[src/rtl/seg_display_pkg.sv]
// Shared constants and helpers for the seven-segment scanner.
// Segment patterns are active-low, ordered {g,f,e,d,c,b,a}.
package seg_display_pkg;

    localparam logic [6:0] SEG_OFF = 7'h7F;

    // Entry 15 first so that SEG_TABLE[n] is the glyph for hex digit n.
    localparam logic [15:0][6:0] SEG_TABLE = {
        7'h0E, 7'h06, 7'h21, 7'h46,
        7'h03, 7'h08, 7'h10, 7'h00,
        7'h78, 7'h02, 7'h12, 7'h19,
        7'h30, 7'h24, 7'h79, 7'h40
    };

    function automatic int clog2(input int v);
        int r;
        r = 0;
        for (int i = 0; i < 31; i++) begin
            if ((1 << i) < v) r = i + 1;
        end
        return r;
    endfunction

endpackage

[src/rtl/hex_to_7seg.sv]
// Combinational hex nibble to active-low seven-segment decoder.
module hex_to_7seg (
    input  logic [3:0] hex_i,
    output logic [6:0] seg_o
);
    import seg_display_pkg::*;

    assign seg_o = SEG_TABLE[hex_i];

endmodule

[src/rtl/seg_display_scanner.sv]
// Multiplexed seven-segment scanner with blanking, dimming,
// decimal points, leading-zero suppression and frame pulse.
module seg_display_scanner #(
    parameter int NUM_DIGITS  = 8,
    parameter int REFRESH_DIV = 100000,
    parameter int BRIGHT_BITS = 3,
    parameter int BLANK_CYC   = 16
) (
    input  logic                    Clk,
    input  logic                    Rst,
    input  logic [4*NUM_DIGITS-1:0] Value,
    input  logic [NUM_DIGITS-1:0]   DpIn,
    input  logic                    Load,
    input  logic                    LzbEn,
    input  logic [BRIGHT_BITS-1:0]  Brightness,
    output logic [NUM_DIGITS-1:0]   en_out,
    output logic [6:0]              out7,
    output logic                    dp_out,
    output logic                    frame_done
);
    import seg_display_pkg::*;

    localparam int CW = (clog2(REFRESH_DIV) < 1) ? 1 : clog2(REFRESH_DIV);
    localparam int IW = (clog2(NUM_DIGITS) < 1) ? 1 : clog2(NUM_DIGITS);
    localparam int LW = clog2(REFRESH_DIV) + BRIGHT_BITS + 1;

    logic [CW-1:0]           cnt_q, cnt_d;
    logic [IW-1:0]           idx_q, idx_d;
    logic [4*NUM_DIGITS-1:0] val_q, val_eff;
    logic [NUM_DIGITS-1:0]   dps_q, dp_eff;
    logic [NUM_DIGITS-1:0]   en_q, en_d;
    logic [6:0]              seg_q, seg_d;
    logic                    dpo_q, dpo_d;
    logic                    fd_q, fd_d;

    logic [LW-1:0]           on_limit;
    logic [NUM_DIGITS-1:0]   supp;
    logic                    allz;
    logic [3:0]              cur_nib;
    logic                    cur_dp;
    logic                    cur_supp;
    logic [6:0]              cur_seg;
    logic                    lit;
    logic                    wrap;
    logic                    last;

    // A load is forwarded so the capturing edge already shows the new data.
    assign val_eff = Load ? Value : val_q;
    assign dp_eff  = Load ? DpIn : dps_q;

    assign on_limit = ((LW'(Brightness) + LW'(1)) * LW'(REFRESH_DIV))
                      >> BRIGHT_BITS;

    always_comb begin
        allz     = 1'b1;
        supp     = '0;
        cur_nib  = '0;
        cur_dp   = 1'b0;
        cur_supp = 1'b0;
        for (int k = NUM_DIGITS - 1; k >= 0; k--) begin
            allz    = allz & (val_eff[4*k +: 4] == 4'h0);
            supp[k] = LzbEn & allz & (k != 0);
        end
        for (int k = 0; k < NUM_DIGITS; k++) begin
            if (idx_q == IW'(k)) begin
                cur_nib  = val_eff[4*k +: 4];
                cur_dp   = dp_eff[k];
                cur_supp = supp[k];
            end
        end
    end

    hex_to_7seg u_hex (
        .hex_i (cur_nib),
        .seg_o (cur_seg)
    );

    assign wrap = (cnt_q == CW'(REFRESH_DIV - 1));
    assign last = (idx_q == IW'(NUM_DIGITS - 1));
    assign lit  = (LW'(cnt_q) >= LW'(BLANK_CYC))
                  && (LW'(cnt_q) < on_limit)
                  && !cur_supp;

    always_comb begin
        cnt_d = cnt_q + CW'(1);
        idx_d = idx_q;
        fd_d  = wrap && last;
        en_d  = '1;
        seg_d = SEG_OFF;
        dpo_d = 1'b1;
        if (wrap) begin
            cnt_d = '0;
            idx_d = last ? '0 : idx_q + IW'(1);
        end
        if (lit) begin
            en_d  = ~(NUM_DIGITS'(1) << idx_q);
            seg_d = cur_seg;
            dpo_d = ~cur_dp;
        end
    end

    always_ff @(posedge Clk or negedge Rst) begin
        if (!Rst) begin
            cnt_q <= '0;
            idx_q <= '0;
            val_q <= '0;
            dps_q <= '0;
            en_q  <= '1;
            seg_q <= SEG_OFF;
            dpo_q <= 1'b1;
            fd_q  <= 1'b0;
        end else begin
            cnt_q <= cnt_d;
            idx_q <= idx_d;
            en_q  <= en_d;
            seg_q <= seg_d;
            dpo_q <= dpo_d;
            fd_q  <= fd_d;
            if (Load) begin
                val_q <= Value;
                dps_q <= DpIn;
            end
        end
    end

    assign en_out     = en_q;
    assign out7       = seg_q;
    assign dp_out     = dpo_q;
    assign frame_done = fd_q;

endmodule

[config.mk]
export PLATFORM = ihp-sg13g2
export DESIGN_NAME = seg_display_scanner
export DESIGN_NICKNAME = d
export VERILOG_FILES = /design/src/rtl/seg_display_pkg.sv /design/src/rtl/hex_to_7seg.sv /design/src/rtl/seg_display_scanner.sv
export SDC_FILE = /design/constraint.sdc
export NUM_CORES = 1
export LEC_CHECK = 0
export ABC_AREA = 1
export BUFFER_PORTS_ARGS = -buffer_cell sg13g2_buf_1
export CAP_MARGIN = 10
export CORE_MARGIN = 20
export CORE_UTILIZATION = 26
export DETAILED_ROUTE_END_ITERATION = 10
export GPL_ROUTABILITY_DRIVEN = 0
export RECOVER_POWER = 100
export SLEW_MARGIN = 20
export SYNTH_ARGS = -nofsm -noshare
export SYNTH_HDL_FRONTEND = slang
export SYNTH_HIERARCHICAL = 1
export SYNTH_SLANG_ARGS = --single-unit
[constraint.sdc]
create_clock -name Clk -period 3.3 [get_ports Clk]
set_clock_uncertainty 0.15 [all_clocks]
set_input_delay 0.825 -clock Clk [delete_from_list [all_inputs] [get_ports Clk]]
set_output_delay 0.825 -clock Clk [all_outputs]
set_load 0.1 [all_outputs]
[ihp-sg13g2_excerpts/config.mk]
# From ihp-sg13g2/config.mk (excerpt)
# The design's config.mk overrides what is set with ?=.
export DONT_USE_CELLS += \
sg13g2_lgcp_1 \
sg13g2_sighold \
sg13g2_slgcp_1 \
sg13g2_dfrbp_2
export CORE_MARGIN ?= 17.5
export PLACE_DENSITY ?= 0.65
export MIN_ROUTING_LAYER    ?= Metal2
export MAX_ROUTING_LAYER    ?= Metal5
[ihp-sg13g2_excerpts/tech.lef]
# From ihp-sg13g2/lef/sg13g2_tech.lef (excerpt)
LAYER Metal2
  TYPE ROUTING ;
  DIRECTION VERTICAL ;
  PITCH 0.48 ;
  WIDTH 0.20 ;
END Metal2
LAYER Metal3
  TYPE ROUTING ;
  DIRECTION HORIZONTAL ;
  PITCH 0.42 ;
  WIDTH 0.20 ;
END Metal3
LAYER Metal4
  TYPE ROUTING ;
  DIRECTION VERTICAL ;
  PITCH 0.48 ;
  WIDTH 0.20 ;
END Metal4
LAYER Metal5
  TYPE ROUTING ;
  DIRECTION HORIZONTAL ;
  PITCH 0.42 ;
  WIDTH 0.20 ;
END Metal5
# From ihp-sg13g2/lef/sg13g2_stdcell.lef (excerpt)
SITE CoreSite
  CLASS CORE ;
  SIZE 0.48 BY 3.78 ;
END CoreSite
[ihp-sg13g2_excerpts/setRC.tcl]
# From ihp-sg13g2/setRC.tcl (excerpt)
# Resistance in kohm and capacitance in pF, per um of wire. Final timing uses extracted values instead.
set_layer_rc -layer Metal2 -resistance 2.53519E-03 -capacitance 1.69121E-04
set_layer_rc -layer Metal3 -resistance 1.54329E-03 -capacitance 1.82832E-04
set_layer_rc -layer Metal4 -resistance 6.31424E-04 -capacitance 1.66454E-04
set_layer_rc -layer Metal5 -resistance 6.84051E-04 -capacitance 8.57431E-05
set_wire_rc -signal -resistance 2.07259E-03 -capacitance 1.73072E-04
set_wire_rc -clock -resistance 2.48603E-03 -capacitance 1.44812E-04
[ihp-sg13g2_excerpts/cells.lib]
/* Excerpt of the cell library that the flow read, with its values unchanged. It holds, for a
   selection of cell families, the type with the most total area after synthesis of the first run.
   It also covers part of the worst setup path after synthesis of the first run. Some of that path's
   arcs have their delay table, with only the index points near the path's slews and loads. Where
   several tables fit an arc's edges, the slowest sets its delay; tables that set no delay on this
   path are left out. The other tables are samples, cut to their first index points. Everything else
   is left out. */
/* ihp-sg13g2/lib/sg13g2_stdcell_typ_1p20V_25C.lib */
library (sg13g2_stdcell_typ_1p20V_25C) {
  delay_model : table_lookup;
  capacitive_load_unit (1,pf);
  leakage_power_unit : "1pW";
  time_unit : "1ns";
  voltage_unit : "1V";
  input_threshold_pct_fall : 50;
  input_threshold_pct_rise : 50;
  nom_temperature : 25;
  nom_voltage : 1.2;
  output_threshold_pct_fall : 50;
  output_threshold_pct_rise : 50;
  slew_lower_threshold_pct_fall : 20;
  slew_lower_threshold_pct_rise : 20;
  slew_upper_threshold_pct_fall : 80;
  slew_upper_threshold_pct_rise : 80;
  operating_conditions (sg13g2_stdcell_typ_1p20V_25C) {
    process : 1;
    temperature : 25;
    voltage : 1.2;
  }
  lu_table_template (TIMING_DELAY_7x7ds1) {
    variable_1 : input_net_transition;
    variable_2 : total_output_net_capacitance;
  }
  power_lut_template (passive_POWER_7x1ds1) {
    variable_1 : input_transition_time;
  }
  cell (sg13g2_a22oi_1) {
    area : 10.8486;
    pin (Y) {
      direction : "output";
      function : "!((A1*A2)+(B1*B2))";
      max_capacitance : 0.3;
      timing () {
        related_pin : "B2";
        timing_sense : negative_unate;
        timing_type : combinational;
        when : "(A1 * !A2)";
        cell_rise (TIMING_DELAY_7x7ds1) {
          index_1 ("0.0186, 0.0966");
          index_2 ("0.001, 0.0234, 0.039");
          values ( \
            "0.0488768, 0.181292, 0.271338", \
            "0.0767183, 0.216653, 0.307048" \
          );
        }
      }
    }
    pin (A1) {
      direction : "input";
      capacitance : 0.00310361;
      rise_capacitance : 0.00308057;
      fall_capacitance : 0.00312665;
    }
    pin (A2) {
      direction : "input";
      capacitance : 0.00309569;
      rise_capacitance : 0.00314706;
      fall_capacitance : 0.00304433;
    }
    pin (B1) {
      direction : "input";
      capacitance : 0.00303787;
      rise_capacitance : 0.00317505;
      fall_capacitance : 0.0029007;
    }
    pin (B2) {
      direction : "input";
      capacitance : 0.00301539;
      rise_capacitance : 0.00307879;
      fall_capacitance : 0.002952;
    }
  }
  cell (sg13g2_buf_2) {
    area : 9.072;
    pin (X) {
      direction : "output";
      function : "A";
      max_capacitance : 0.6;
      timing () {
        related_pin : "A";
        timing_sense : positive_unate;
        timing_type : combinational;
        cell_rise (TIMING_DELAY_7x7ds1) {
          index_1 ("0.0186, 0.0966");
          index_2 ("0.001, 0.0468, 0.078");
          values ( \
            "0.0560683, 0.126202, 0.169967", \
            "0.0935084, 0.164723, 0.20844" \
          );
        }
      }
    }
    pin (A) {
      direction : "input";
      capacitance : 0.00261926;
      rise_capacitance : 0.002663;
      fall_capacitance : 0.00257552;
    }
  }
  cell (sg13g2_dfrbpq_1) {
    area : 48.9888;
    cell_leakage_power : 510.516;
    pin (Q) {
      direction : "output";
      function : "IQ";
      max_capacitance : 0.3;
    }
    pin (CLK) {
      direction : "input";
      capacitance : 0.00276968;
      rise_capacitance : 0.00296935;
      fall_capacitance : 0.00253673;
      internal_power () {
        rise_power (passive_POWER_7x1ds1) {
          index_1 ("0.0186, 0.0966");
          values ( \
            "0.0110468, 0.0106605" \
          );
        }
      }
    }
    pin (D) {
      direction : "input";
      capacitance : 0.00141962;
      rise_capacitance : 0.00140953;
      fall_capacitance : 0.00142972;
    }
    pin (RESET_B) {
      direction : "input";
      capacitance : 0.00508666;
      rise_capacitance : 0.00509659;
      fall_capacitance : 0.00507838;
    }
    ff (IQ,IQN) {
      clear : "RESET_B'";
      clocked_on : "CLK";
      next_state : "D";
    }
  }
  cell (sg13g2_inv_1) {
    area : 5.4432;
    cell_leakage_power : 63.0032;
    pin (Y) {
      direction : "output";
      function : "!(A)";
      max_capacitance : 0.3;
      timing () {
        related_pin : "A";
        timing_sense : negative_unate;
        timing_type : combinational;
        cell_fall (TIMING_DELAY_7x7ds1) {
          index_1 ("0.0186, 0.0966");
          index_2 ("0.001, 0.0234");
          values ( \
            "0.0198838, 0.0721482", \
            "0.0396842, 0.11785" \
          );
        }
      }
    }
    pin (A) {
      direction : "input";
      capacitance : 0.00286745;
      rise_capacitance : 0.0029192;
      fall_capacitance : 0.00281571;
    }
  }
  cell (sg13g2_mux2_1) {
    area : 18.144;
    cell_leakage_power : 246.339;
    pin (X) {
      direction : "output";
      function : "(!S*A0)+(S*A1)";
      max_capacitance : 0.3;
      timing () {
        related_pin : "S";
        timing_sense : negative_unate;
        timing_type : combinational;
        when : "(A0 * !A1)";
        cell_fall (TIMING_DELAY_7x7ds1) {
          index_1 ("0.174, 0.3294");
          index_2 ("0.001, 0.0234");
          values ( \
            "0.193266, 0.259153", \
            "0.223782, 0.289763" \
          );
        }
      }
    }
    pin (A0) {
      direction : "input";
      capacitance : 0.00278055;
      rise_capacitance : 0.00282301;
      fall_capacitance : 0.00273808;
    }
    pin (A1) {
      direction : "input";
      capacitance : 0.00288461;
      rise_capacitance : 0.0029269;
      fall_capacitance : 0.00284232;
    }
    pin (S) {
      direction : "input";
      capacitance : 0.00505031;
      rise_capacitance : 0.00509659;
      fall_capacitance : 0.00500403;
    }
  }
  cell (sg13g2_nand2_1) {
    area : 7.2576;
    cell_leakage_power : 81.2456;
    pin (Y) {
      direction : "output";
      function : "!(A*B)";
      max_capacitance : 0.3;
    }
    pin (A) {
      direction : "input";
      capacitance : 0.00288593;
      rise_capacitance : 0.00292764;
      fall_capacitance : 0.00284422;
    }
    pin (B) {
      direction : "input";
      capacitance : 0.00297812;
      rise_capacitance : 0.00309603;
      fall_capacitance : 0.0028602;
    }
  }
  cell (sg13g2_nand4_1) {
    area : 10.8864;
    pin (Y) {
      direction : "output";
      function : "!(A*B*C*D)";
      max_capacitance : 0.3;
      timing () {
        related_pin : "C";
        timing_sense : negative_unate;
        timing_type : combinational;
        cell_fall (TIMING_DELAY_7x7ds1) {
          index_1 ("0.0186, 0.0966");
          index_2 ("0.039, 0.0648, 0.108");
          values ( \
            "0.379621, 0.581898, 0.920276", \
            "0.410026, 0.612881, 0.951772" \
          );
        }
      }
    }
    pin (A) {
      direction : "input";
      capacitance : 0.00287103;
      rise_capacitance : 0.00290247;
      fall_capacitance : 0.00283958;
    }
    pin (B) {
      direction : "input";
      capacitance : 0.00301034;
      rise_capacitance : 0.00310698;
      fall_capacitance : 0.00291369;
    }
    pin (C) {
      direction : "input";
      capacitance : 0.00302907;
      rise_capacitance : 0.00313842;
      fall_capacitance : 0.00291972;
    }
    pin (D) {
      direction : "input";
      capacitance : 0.00299934;
      rise_capacitance : 0.00312127;
      fall_capacitance : 0.00287742;
    }
  }
  cell (sg13g2_nor2_1) {
    area : 7.2576;
    cell_leakage_power : 82.9235;
    pin (Y) {
      direction : "output";
      function : "!(A+B)";
      max_capacitance : 0.3;
    }
    pin (A) {
      direction : "input";
      capacitance : 0.00304068;
      rise_capacitance : 0.00301218;
      fall_capacitance : 0.00306918;
    }
    pin (B) {
      direction : "input";
      capacitance : 0.00291906;
      rise_capacitance : 0.00299277;
      fall_capacitance : 0.00284534;
    }
  }
  cell (sg13g2_nor2_2) {
    area : 10.8864;
    pin (Y) {
      direction : "output";
      function : "!(A+B)";
      max_capacitance : 0.3;
      timing () {
        related_pin : "B";
        timing_sense : negative_unate;
        timing_type : combinational;
        cell_rise (TIMING_DELAY_7x7ds1) {
          index_1 ("0.0186, 0.0966, 0.174");
          index_2 ("0.001, 0.0234");
          values ( \
            "0.0310609, 0.0993172", \
            "0.0515849, 0.133242", \
            "0.062146, 0.161613" \
          );
        }
      }
    }
    pin (A) {
      direction : "input";
      capacitance : 0.00580332;
      rise_capacitance : 0.0057576;
      fall_capacitance : 0.00584904;
    }
    pin (B) {
      direction : "input";
      capacitance : 0.00560432;
      rise_capacitance : 0.00575112;
      fall_capacitance : 0.00545751;
    }
  }
}
# [Use of the excerpt's cells after synthesis of the first run]
[synth_cell_usage] cell_type="dfrbpq_1" n=77 total_area_um2=3772.1
[synth_cell_usage] cell_type="inv_1" n=80 total_area_um2=435.5
[synth_cell_usage] cell_type="nand2_1" n=60 total_area_um2=435.5
[synth_cell_usage] cell_type="mux2_1" n=21 total_area_um2=381.0
[synth_cell_usage] cell_type="nor2_1" n=30 total_area_um2=217.7
[synth_cell_usage] cell_type="a22oi_1" n=18 total_area_um2=195.3
[synth_cell_usage] cell_type="nand4_1" n=9 total_area_um2=98.0
[synth_cell_usage] cell_type="nor2_2" n=8 total_area_um2=87.1
[synth_cell_usage] cell_type="buf_2" n=3 total_area_um2=27.2
[synth_cell_usage] cell_type="types not in the excerpt (23)" n=157 total_area_um2=1649.3
[synth_cell_usage] cell_type="all cells" n=463 total_area_um2=7298.7

# [Slew, load and delay along the worst setup path after synthesis of the first run]
# No wires, ideal clock.
[synth_launch] kind="input to register" port_arrival_ns=0.8250
[synth_path_arcs] cell_type="buf_4" arc="A to X" edges="rise to rise" input_transition_ns=0.0000 load_cap_pF=0.0442 arc_delay_ns=0.0960 out_arrival_ns=0.9210
[synth_path_arcs] cell_type="buf_8" arc="A to X" edges="rise to rise" input_transition_ns=0.0596 load_cap_pF=0.0445 arc_delay_ns=0.0929 out_arrival_ns=1.0139
[synth_path_arcs] cell_type="buf_2" arc="A to X" edges="rise to rise" input_transition_ns=0.0370 load_cap_pF=0.0376 arc_delay_ns=0.1212 out_arrival_ns=1.1351
[synth_path_arcs] cell_type="buf_1" arc="A to X" edges="rise to rise" input_transition_ns=0.0865 load_cap_pF=0.0510 arc_delay_ns=0.2218 out_arrival_ns=1.3569
[synth_path_arcs] cell_type="mux2_1" arc="S to X" edges="rise to fall" input_transition_ns=0.2150 load_cap_pF=0.0044 arc_delay_ns=0.2113 out_arrival_ns=1.5682
[synth_path_arcs] cell_type="a22oi_1" arc="B2 to Y" edges="fall to rise" input_transition_ns=0.0389 load_cap_pF=0.0031 arc_delay_ns=0.0690 out_arrival_ns=1.6371
[synth_path_arcs] cell_type="nand4_1" arc="C to Y" edges="rise to fall" input_transition_ns=0.0748 load_cap_pF=0.0460 arc_delay_ns=0.4563 out_arrival_ns=2.0934
[synth_path_arcs] cell_type="nor3_1" arc="A to Y" edges="fall to rise" input_transition_ns=0.5177 load_cap_pF=0.0059 arc_delay_ns=0.2082 out_arrival_ns=2.3016
[synth_path_arcs] cell_type="nor3_1" arc="C to Y" edges="rise to fall" input_transition_ns=0.1561 load_cap_pF=0.0055 arc_delay_ns=0.0746 out_arrival_ns=2.3762
[synth_path_arcs] cell_type="nor2_2" arc="B to Y" edges="fall to rise" input_transition_ns=0.0513 load_cap_pF=0.0029 arc_delay_ns=0.0460 out_arrival_ns=2.4222
[synth_path_arcs] cell_type="inv_1" arc="A to Y" edges="rise to fall" input_transition_ns=0.0366 load_cap_pF=0.0022 arc_delay_ns=0.0277 out_arrival_ns=2.4499
[synth_path_arcs] cell_type="nor2b_1" arc="B_N to Y" edges="fall to fall" input_transition_ns=0.0173 load_cap_pF=0.0014 arc_delay_ns=0.0594 out_arrival_ns=2.5093
[synth_path_end] t_arrival_ns=2.5093 t_required_ns=3.0312 path_slack_ns=0.5219

==> metrics.txt, run 1 <==
final non-filler cell area=approximately 0.0085 sq mm; Final Power=~0.0026 W; clock power share=40.4%; I/O Buffers=63; vias in the first global route=between 3,000 and 4,000; CP Launch Type=input pin; Synth Register Bits=slightly below 80; share of layout cells above drive strength 1=~5.0%; 1st-iter DRT viols=approximately 130; CTS Buffer Depth=2; pre-CTS setup slack=453 ps; crit path kind=input pin to register; H-tree Lvls=4; number of gates resized after cts=0; Post CTS Setup Buffer Count=0; most frequent CP cell=inv_1; Syn Inst Count=around 460; hold_sp=cnt_q[0]; die height=208 microns; Post-layout nets=slightly above 600; Crit. End Element=register; tap cells=0; Static Leak=~1200 nW; Worst path top cell family by delay=simple AND/OR/NAND/NOR gates; Internal=~0.0021 W; Root Driver=buf_8; CP peak stage delay=roughly 380 ps; drc violations=0; WL Metal4=between 200 and 250 microns; WP data arrival=2590 ps; YS warnings=4; Clock Sinks=between 70 and 80; Area Overhead vs Synth=16.4%; worst skew pair latency=~300 ps; Syn Nets=510; die area=roughly 0.043 sq mm; WL final=14.3 mm; Post-Synthesis Cell Area=0.00730 sq mm; hold buffer count at cts=0; Cell Pwr Density=slightly above 300 mW/mm^2; fmax=between 300 and 400 MHz; Final period util=~77%; pin count of the biggest net entering global routing=17; Flop pwr share=about 50%; number of CTS-inserted buffers=17; setup_tns=0 ps; all-layer global routing usage=about 4.6%; Net Sw Frac=a little under a fifth; Final Setup Violations=0; WL Metal3=6.74 mm; Detailed Place HPWL=11.5 mm; DR WL/cell=~26 microns; crit path from=Load; Worst EP required=~3300 ps; first-pass GRT wire length=approximately 22 mm; Max VDD drop=approximately 3.4 mV; syn avg cell area=approximately 16 sq um; RSZ-0062 raised after global routing=no; HP Class=register to register; Via Count=3,205; Max FO, Critical Path=8; Max transition margin=approximately three quarters; R2R Path Start=cnt_q[0]; Hold Fails Final Rpt=0; failing checks=max-fanout violations; CTS tree=built; dpl cell area=0.00781 sq mm; Die X=~210 microns; min Tclk post-route=between 2000 and 3000 ps; Reg clk slew, reported paths=30 ps; core area=between 0.02 and 0.03 sq mm; ANT nets after route=0; Slew Limit Fails=0; synth unique cells=32; Initial Utilization=between 20% and 30%; combinational cell fraction of total power=between 8 and 9%; P_sw=about 0.00046 W; Metal2 WL=~7.4 mm; sequential-to-total area share from yosys stat=51.7%; Final WS setup=approximately 750 ps; Buf+Inv Stages, Crit Path=6; CP Cell Sequence=buf_1 -> inv_1 -> buf_1 -> nand2b_1 -> o21ai_1 -> inv_1 -> a221oi_1 -> nand4_1 -> inv_4 -> nand2_1 -> nor3_1 -> nand2b_1 -> inv_1 -> nor2b_1; commonest cells after routing, fill and taps aside=buf_1 (88), inv_1 (84), dfrbpq_1 (77), nand2_1 (69), nor2_1 (37); placement row count=43; Max Cap Viol=0; drt pass-1 iters=4; status=finished, violations left; commonest non-fill, non-tap cell in the layout=buf_1; # IOs=between 60 and 70; slowest CP cell=nand4_1; max-fanout violation count=1; global route overflow=0; initial antenna violation count=0; Slew @ Worst Pin=~600 ps; Antenna Cells=0; Via density=roughly 5.7
## through the flow
stage,cells,util (%),hold slack (ps)
after floorplan,463,-,108
after detailed placement,542,28.8,123
final,562,31.3,116
after global routing,562,31.3,138
after global placement,542,28.8,122
after CTS,562,31.6,131
## cell type report
| cell class | count | area, sq um |
|---|---|---|
| multi-input combinational | 293 | 2840 |
| clock buffer | 17 | 749 |
| clock inverter | 3 | 16.3 |
| sequential | 77 | 3770 |
| fill | 1843 | 18700 |
| timing repair buffer | 88 | 639 |
| inverter | 84 | 477 |
## cells in the mapped netlist (all sizes together)
cell type | number | area share (%)
nand3 | 10 | 1.2
a22oi | 18 | 2.7
buf | 9 | 1.7
mux2 | 21 | 5.2
nand4 | 9 | 1.3
xor2 | 2 | 0.40
nor2 | 38 | 4.2
inv | 84 | 6.6
nor3 | 24 | 3.5
nor4 | 11 | 1.8
nand2 | 71 | 7.6
dfrbpq | 77 | 52
o21ai | 19 | 2.4
and2 | 3 | 0.37
nand2b | 18 | 2.2
nor2b | 19 | 2.4
xnor2 | 10 | 2.0
a221oi | 1 | 0.20
a21oi | 18 | 2.3
nand3b | 1 | 0.17
## flip-flops by register name, summed over array words and instances, names as in the netlist
register,cells
dp_out,1
frame_done,1
idx_q,3
val_q,32
cnt_q,17
out7,7
dps_q,8
en_out,8
## per-layer routing
metal   track usage, %  share of wire, %  vias up
Metal5               0                 0        -
Metal2            10.9                51     1407
Metal4               0               1.5        0
Metal1               -                 -     1755
Metal3            7.89                47       43
## cells by family after synthesis
logic type             count (synthesis)  share of synthesized area (%)
flip-flops                            77                           51.7
XOR/XNOR                              12                           2.39
buffers and inverters                 93                           8.33
AO/OA/AOI/OAI                         56                           7.55
multiplexers                          21                           5.22
AND/OR/NAND/NOR                      204                           24.8
## worst paths after layout
check	endpoint	slack [ps]	depth (start not counted)
min in group asynchronous	dps_q[6]	710	1
min	cnt_q[0]	120	1
max reg2reg	cnt_q[16]	850	15
max	out7[5]	750	14
min reg2reg	cnt_q[0]	120	1
max in group asynchronous	val_q[21]	1570	4
## power groups by stage
stage / registers [W] / logic, W / clock network [W]
after floorplan: 0.00132 / 0.000158 / 0
after global placement: 0.00133 / 0.000220 / 0
after detailed placement: 0.00133 / 0.000221 / 0
after CTS: 0.00132 / 0.000221 / 0.00105
after global routing: 0.00132 / 0.000238 / 0.00109
final: 0.00132 / 0.000215 / 0.00104
## worst reg2reg max path, delay by kind of cell, from the launching register on
family | cells | stage delay [ps]
and+or+nand+nor | 15 | 1970
DFF | 1 | 200
(Power assumes the default switching activity.)
==> inputs of run 2 (changes only) <==
- clock period: 3.3 -> 2.6 ns (I/O delays scaled with it)
==> metrics.txt, run 2 (synthesized netlist as in run 1, its figures left out) <==
CTS Buffer Depth=2; CP Cell Sequence=buf_1 -> inv_1 -> buf_1 -> nand2b_1 -> o21ai_1 -> inv_1 -> nand2_1 -> o21ai_1 -> a221oi_1 -> nand4_1 -> buf_1 -> nand2_1 -> nor2_1 -> nor3_1 -> nor2_2 -> inv_1 -> nor2b_1; share of layout cells above drive strength 1=6.65%; footprint of the multi-input gates=0.00289 sq mm; all-layer global routing usage=between 4 and 5%; hold depth=1; Antenna Cells=0; core area=~0.027 sq mm; Final period util=a little under nine tenths; global route overflow=0; worst skew pair latency=approximately 300 ps; number of CTS-inserted buffers=17; Hold Fails Final Rpt=0; Max transition margin=between 70 and 80%; Clock Sinks=between 70 and 80; crit path kind=input pin to register; Max VDD drop=6.85 mV; Initial Utilization=26.9%; RSZ-0062 raised after global routing=no; Worst Hold End=cnt_q[0]; # IOs=64; pre-CTS setup slack=218 ps; Worst EP required=about 2600 ps; FF/Latch Area=between 0.003 and 0.004 sq mm; CTS tree=built; failing checks=max-fanout violations; drt pass-1 iters=4; Crit. End Element=register; min Tclk post-route=around 2200 ps; Die X=between 200 and 250 microns; Final WS setup=356 ps; Via density=5.73; Net Sw Frac=~18%; 1st-iter DRT viols=100; Slew Limit Fails=0; commonest cells after routing, fill and taps aside=buf_1 (97), inv_1 (84), dfrbpq_1 (77), nand2_1 (66), nor2_1 (32); Biggest register=val_q; Root Driver=buf_8; die area=between 0.04 and 0.05 sq mm; Max FO, Critical Path=8; max reg flops=32; Post CTS Setup Buffer Count=0; max-fanout violation count=1; HP Class=register to register; first-pass GRT wire length=roughly 23 mm; Reg clk slew, reported paths=roughly 30 ps; die height=between 200 and 250 microns; WL final=between 10 and 15 mm; DR WL/cell=25.7 microns; r2r endpoint=cnt_q[16]; ANT nets after route=0; WP data arrival=roughly 2300 ps; tap cells=0; clock power share=between 40% and 50%; combinational cell fraction of total power=8.6%; Final Setup Violations=0; commonest non-fill, non-tap cell in the layout=buf_1; fmax=about 450 MHz; H-tree Lvls=4; R2R Path Start=cnt_q[0]; R2R cell count=15; Detailed Place HPWL=between 10 and 15 mm; top flop regs=val_q: 32 flops, cnt_q: 17 flops; r2r setup slk=about 470 ps; Cell Pwr Density=378 mW/mm^2; Max Cap Viol=0; Area Overhead vs Synth=17.9%; hold buffer count at cts=0; Via Count=about 3,300; P_sw=just under 0.0006 W; pin count of the biggest net entering global routing=17; I/O Buffers=63; CP Launch Type=input pin; slowest CP cell=buf_1; drc violations=0; placement row count=43; initial antenna violation count=0; vias in the first global route=~3,400; number of gates resized after cts=0; CP peak stage delay=200 ps; Flop pwr share=between 50 and 60%; Static Leak=1200 nW; status=finished, violations left; hold_sp=cnt_q[0]; setup_tns=0 ps; Slew @ Worst Pin=~550 ps; Post-layout nets=617; Internal=0.00267 W; Fillers=approximately 1,800
## run 2: per-stage QoR
stage / power, W / util [%] / instances / hold slack [ps] / instance area [sq um]
after detailed placement: 0.00197 / 29.0 / 551 / 123 / 7880
after global routing: 0.00336 / 31.7 / 571 / 128 / 8610
after CTS: 0.00329 / 31.8 / 571 / 131 / 8650
after floorplan: 0.00188 / - / 463 / 108 / 7300
final: 0.00326 / 31.7 / 571 / 115 / 8610
after global placement: 0.00197 / 29.0 / 551 / 120 / 7880
## run 2: area by class of cell
class                           instances  area share [%]
Timing Repair Buffer                   97            8.18
Sequential cell                        77            43.8
Clock buffer                           17            8.71
Inverter                               84            5.55
Multi-Input combinational cell        293            33.5
Clock inverter                          3           0.190
## run 2: how the worst max path moves through the flow
stage	startpoint	to	slack, ps
final	Load	out7[3]	360
after global routing	Load	out7[6]	180
after CTS	Load	out7[3]	530
after detailed placement	Load	out7[3]	220
after global placement	Brightness[2]	en_out[6]	220
after floorplan	Load	out7[3]	20
## run 2: critical path, delay by kind of cell
family,cells,cell delay [ps]
simple gates,8,640
compound gates,3,230
buf+inv,6,750
## run 2: per-layer routing
metal / wire [microns] / share of wire, % / vias up / GRT usage, %
Metal5: 0 / 0 / - / 0
Metal4: 231 / 1.6 / 0 / 0
Metal3: 6700 / 46 / 56 / 7.78
Metal2: 7730 / 53 / 1440 / 11.7
Metal1: - / - / 1775 / -
## run 2: power groups by stage
stage	Sequential, W	Clock, W	Combinational (W)
3_5_place_dp	0.00168	0	0.000284
5_1_grt	0.00167	0.00138	0.000310
2_1_floorplan	0.00168	0	0.000201
4_1_cts	0.00167	0.00133	0.000286
3_3_place_gp	0.00168	0	0.000284
6_report	0.00167	0.00130	0.000281
==> inputs of run 3 (changes only) <==
- CORE_ASPECT_RATIO: not set -> 1.25
- CTS_CLUSTER_DIAMETER: not set -> 150
==> metrics.txt, run 3 (synthesized netlist as in run 1, its figures left out) <==
status=finished, violations left; failing checks=max-fanout violations; Crit. End Element=register; drc violations=0; Via Count=between 3,000 and 4,000; CP peak stage delay=240 ps; Inst Count DP=between 500 and 600; Fillers=1,824; r2r endpoint=cnt_q[16]; Buf+Inv Stages, Crit Path=4; WP depth=15; Max transition margin=around 77%; CP Cell Sequence=buf_1 -> buf_1 -> buf_1 -> mux2_1 -> nor4_1 -> nand2_1 -> nand2_1 -> nand2_1 -> nand2_1 -> nand2_1 -> nand2_1 -> nand2_1 -> nand2_1 -> buf_1 -> nor2b_1; all-layer global routing usage=roughly 4.6%; DR WL/cell=around 25 microns; Detailed Place HPWL=around 12 mm; FF/Latch Area=~0.0038 sq mm; Max Cap Viol=0; Die X=190 microns; Slew Limit Fails=0; Setup crit end=out7[0]; crit path kind=input pin to register; vias in the first global route=3,350; WL final=14.3 mm; crit path from=Load; Clock Sinks=77; Worst path top cell family by delay=simple AND/OR/NAND/NOR gates; I/O Buffers=63; ANT nets after route=0; Antenna Cells=0; min Tclk post-route=~2300 ps; Max VDD drop=roughly 8.5 mV; Slew @ Worst Pin=a little under 600 ps; R2R cell count=15; max-fanout violation count=1; global route overflow=0; Post CTS Setup Buffer Count=0; top flop regs=val_q: 32 flops, cnt_q: 17 flops; Via density=between 5 and 6; Static Leak=approximately 1200 nW; tap cells=0; Net Sw Frac=between 15 and 20%; Final Setup Violations=0; H-tree Lvls=4; Root Driver=buf_8; 1st-iter DRT viols=between 150 and 200; number of CTS-inserted buffers=17; die area=around 0.043 sq mm; clock power share=39.9%; Initial Utilization=between 20% and 30%; die height=approximately 230 microns; slowest CP cell=mux2_1; R2R Path Start=cnt_q[0]; final non-filler cell total=between 500 and 600; share of layout cells above drive strength 1=under 10%; drt pass-1 iters=6; CTS tree=built; placement row count=48; first-pass GRT wire length=about 22 mm; worst skew pair latency=approximately 290 ps; Biggest register=val_q; combinational cell fraction of total power=8.5%; setup_tns=0 ps; CTS Buffer Depth=2; max reg flops=32; commonest cells after routing, fill and taps aside=buf_1 (93), inv_1 (84), dfrbpq_1 (77), nand2_1 (66), nor2_1 (33); CP Launch Type=input pin; commonest non-fill, non-tap cell in the layout=buf_1; Hold Fails Final Rpt=0; WP data arrival=between 2000 and 2500 ps; Post-layout nets=between 600 and 700; initial antenna violation count=0; RSZ-0062 raised after global routing=no; Internal=about 0.0027 W; HP Class=register to register; Max FO, Critical Path=8; Final period util=around 87%; number of gates resized after cts=0; # IOs=64; Area Overhead vs Synth=17.6%; Flop pwr share=about half; r2r setup slk=approximately 530 ps; P_sw=between 0.0005 and 0.0006 W; pin count of the biggest net entering global routing=17; Worst EP required=~2600 ps; core area=between 0.02 and 0.03 sq mm; Reg clk slew, reported paths=~30 ps; Cell Pwr Density=378 mW/mm^2; most frequent CP cell=nand2_1; hold buffer count at cts=0; fmax=444 MHz; footprint of the multi-input gates=0.00288 sq mm
==> run 3: how the worst min path moves through the flow <==
stage / from / cells after the start / to
floorplan: cnt_q[0] / 1 / cnt_q[0]
global placement: cnt_q[0] / 1 / cnt_q[0]
detailed placement: cnt_q[0] / 1 / cnt_q[0]
CTS: cnt_q[0] / 1 / cnt_q[0]
global route: cnt_q[0] / 1 / cnt_q[0]
finish: cnt_q[0] / 1 / cnt_q[0]
==> run 3: layer usage <==
layer | wire length [microns] | global-route usage (%) | vias to the layer above | part of all wire, %
Metal3 | 5850 | 6.68 | 75 | 41
Metal4 | 549 | 0.207 | 2 | 3.9
Metal1 | - | - | 1768 | -
Metal5 | 15 | 0 | - | 0.11
Metal2 | 7840 | 12.2 | 1479 | 55
==> run 3: worst register-to-register path: stages, from the launching register on <==
cell	delay, ps
dfrbpq_1	200
nand2_1	90
nor2b_1	100
nand2_1	140
nor2_1	140
nand2_1	130
nor2_1	100
nand2_1	130
nor2_1	110
nand2_1	140
nor2_2	110
nand2_2	110
nor3_2	130
nand2_2	70
nor2_2	60
nor3_2	40
==> run 3: final cells by class <==
cell class	count	share of cell area, %
clock buffers	17	8.73
flip-flops and latches	77	44.0
multi-input cells	293	33.6
inverters	84	5.56
repair buffers	94	7.97
clock inverters	3	0.190
==> run 3: through the flow <==
stage	setup slack (ps)	hold WS [ps]	total power [W]	utilization [%]	area (sq um)
2_1_floorplan	17.6	108	0.00188	-	7300
3_3_place_gp	229	119	0.00196	29.1	7890
3_5_place_dp	190	124	0.00197	29.1	7890
4_1_cts	524	132	0.00327	31.9	8650
5_1_grt	220	131	0.00333	31.7	8580
6_report	346	116	0.00324	31.7	8580
==> run 3: power by group through the flow <==
stage,combinational [W],clock [W],sequential (W)
global route,0.000306,0.00135,0.00167
finish,0.000277,0.00130,0.00167
floorplan,0.000201,0,0.00168
detailed placement,0.000282,0,0.00168
CTS,0.000283,0.00132,0.00167
global placement,0.000281,0,0.00168
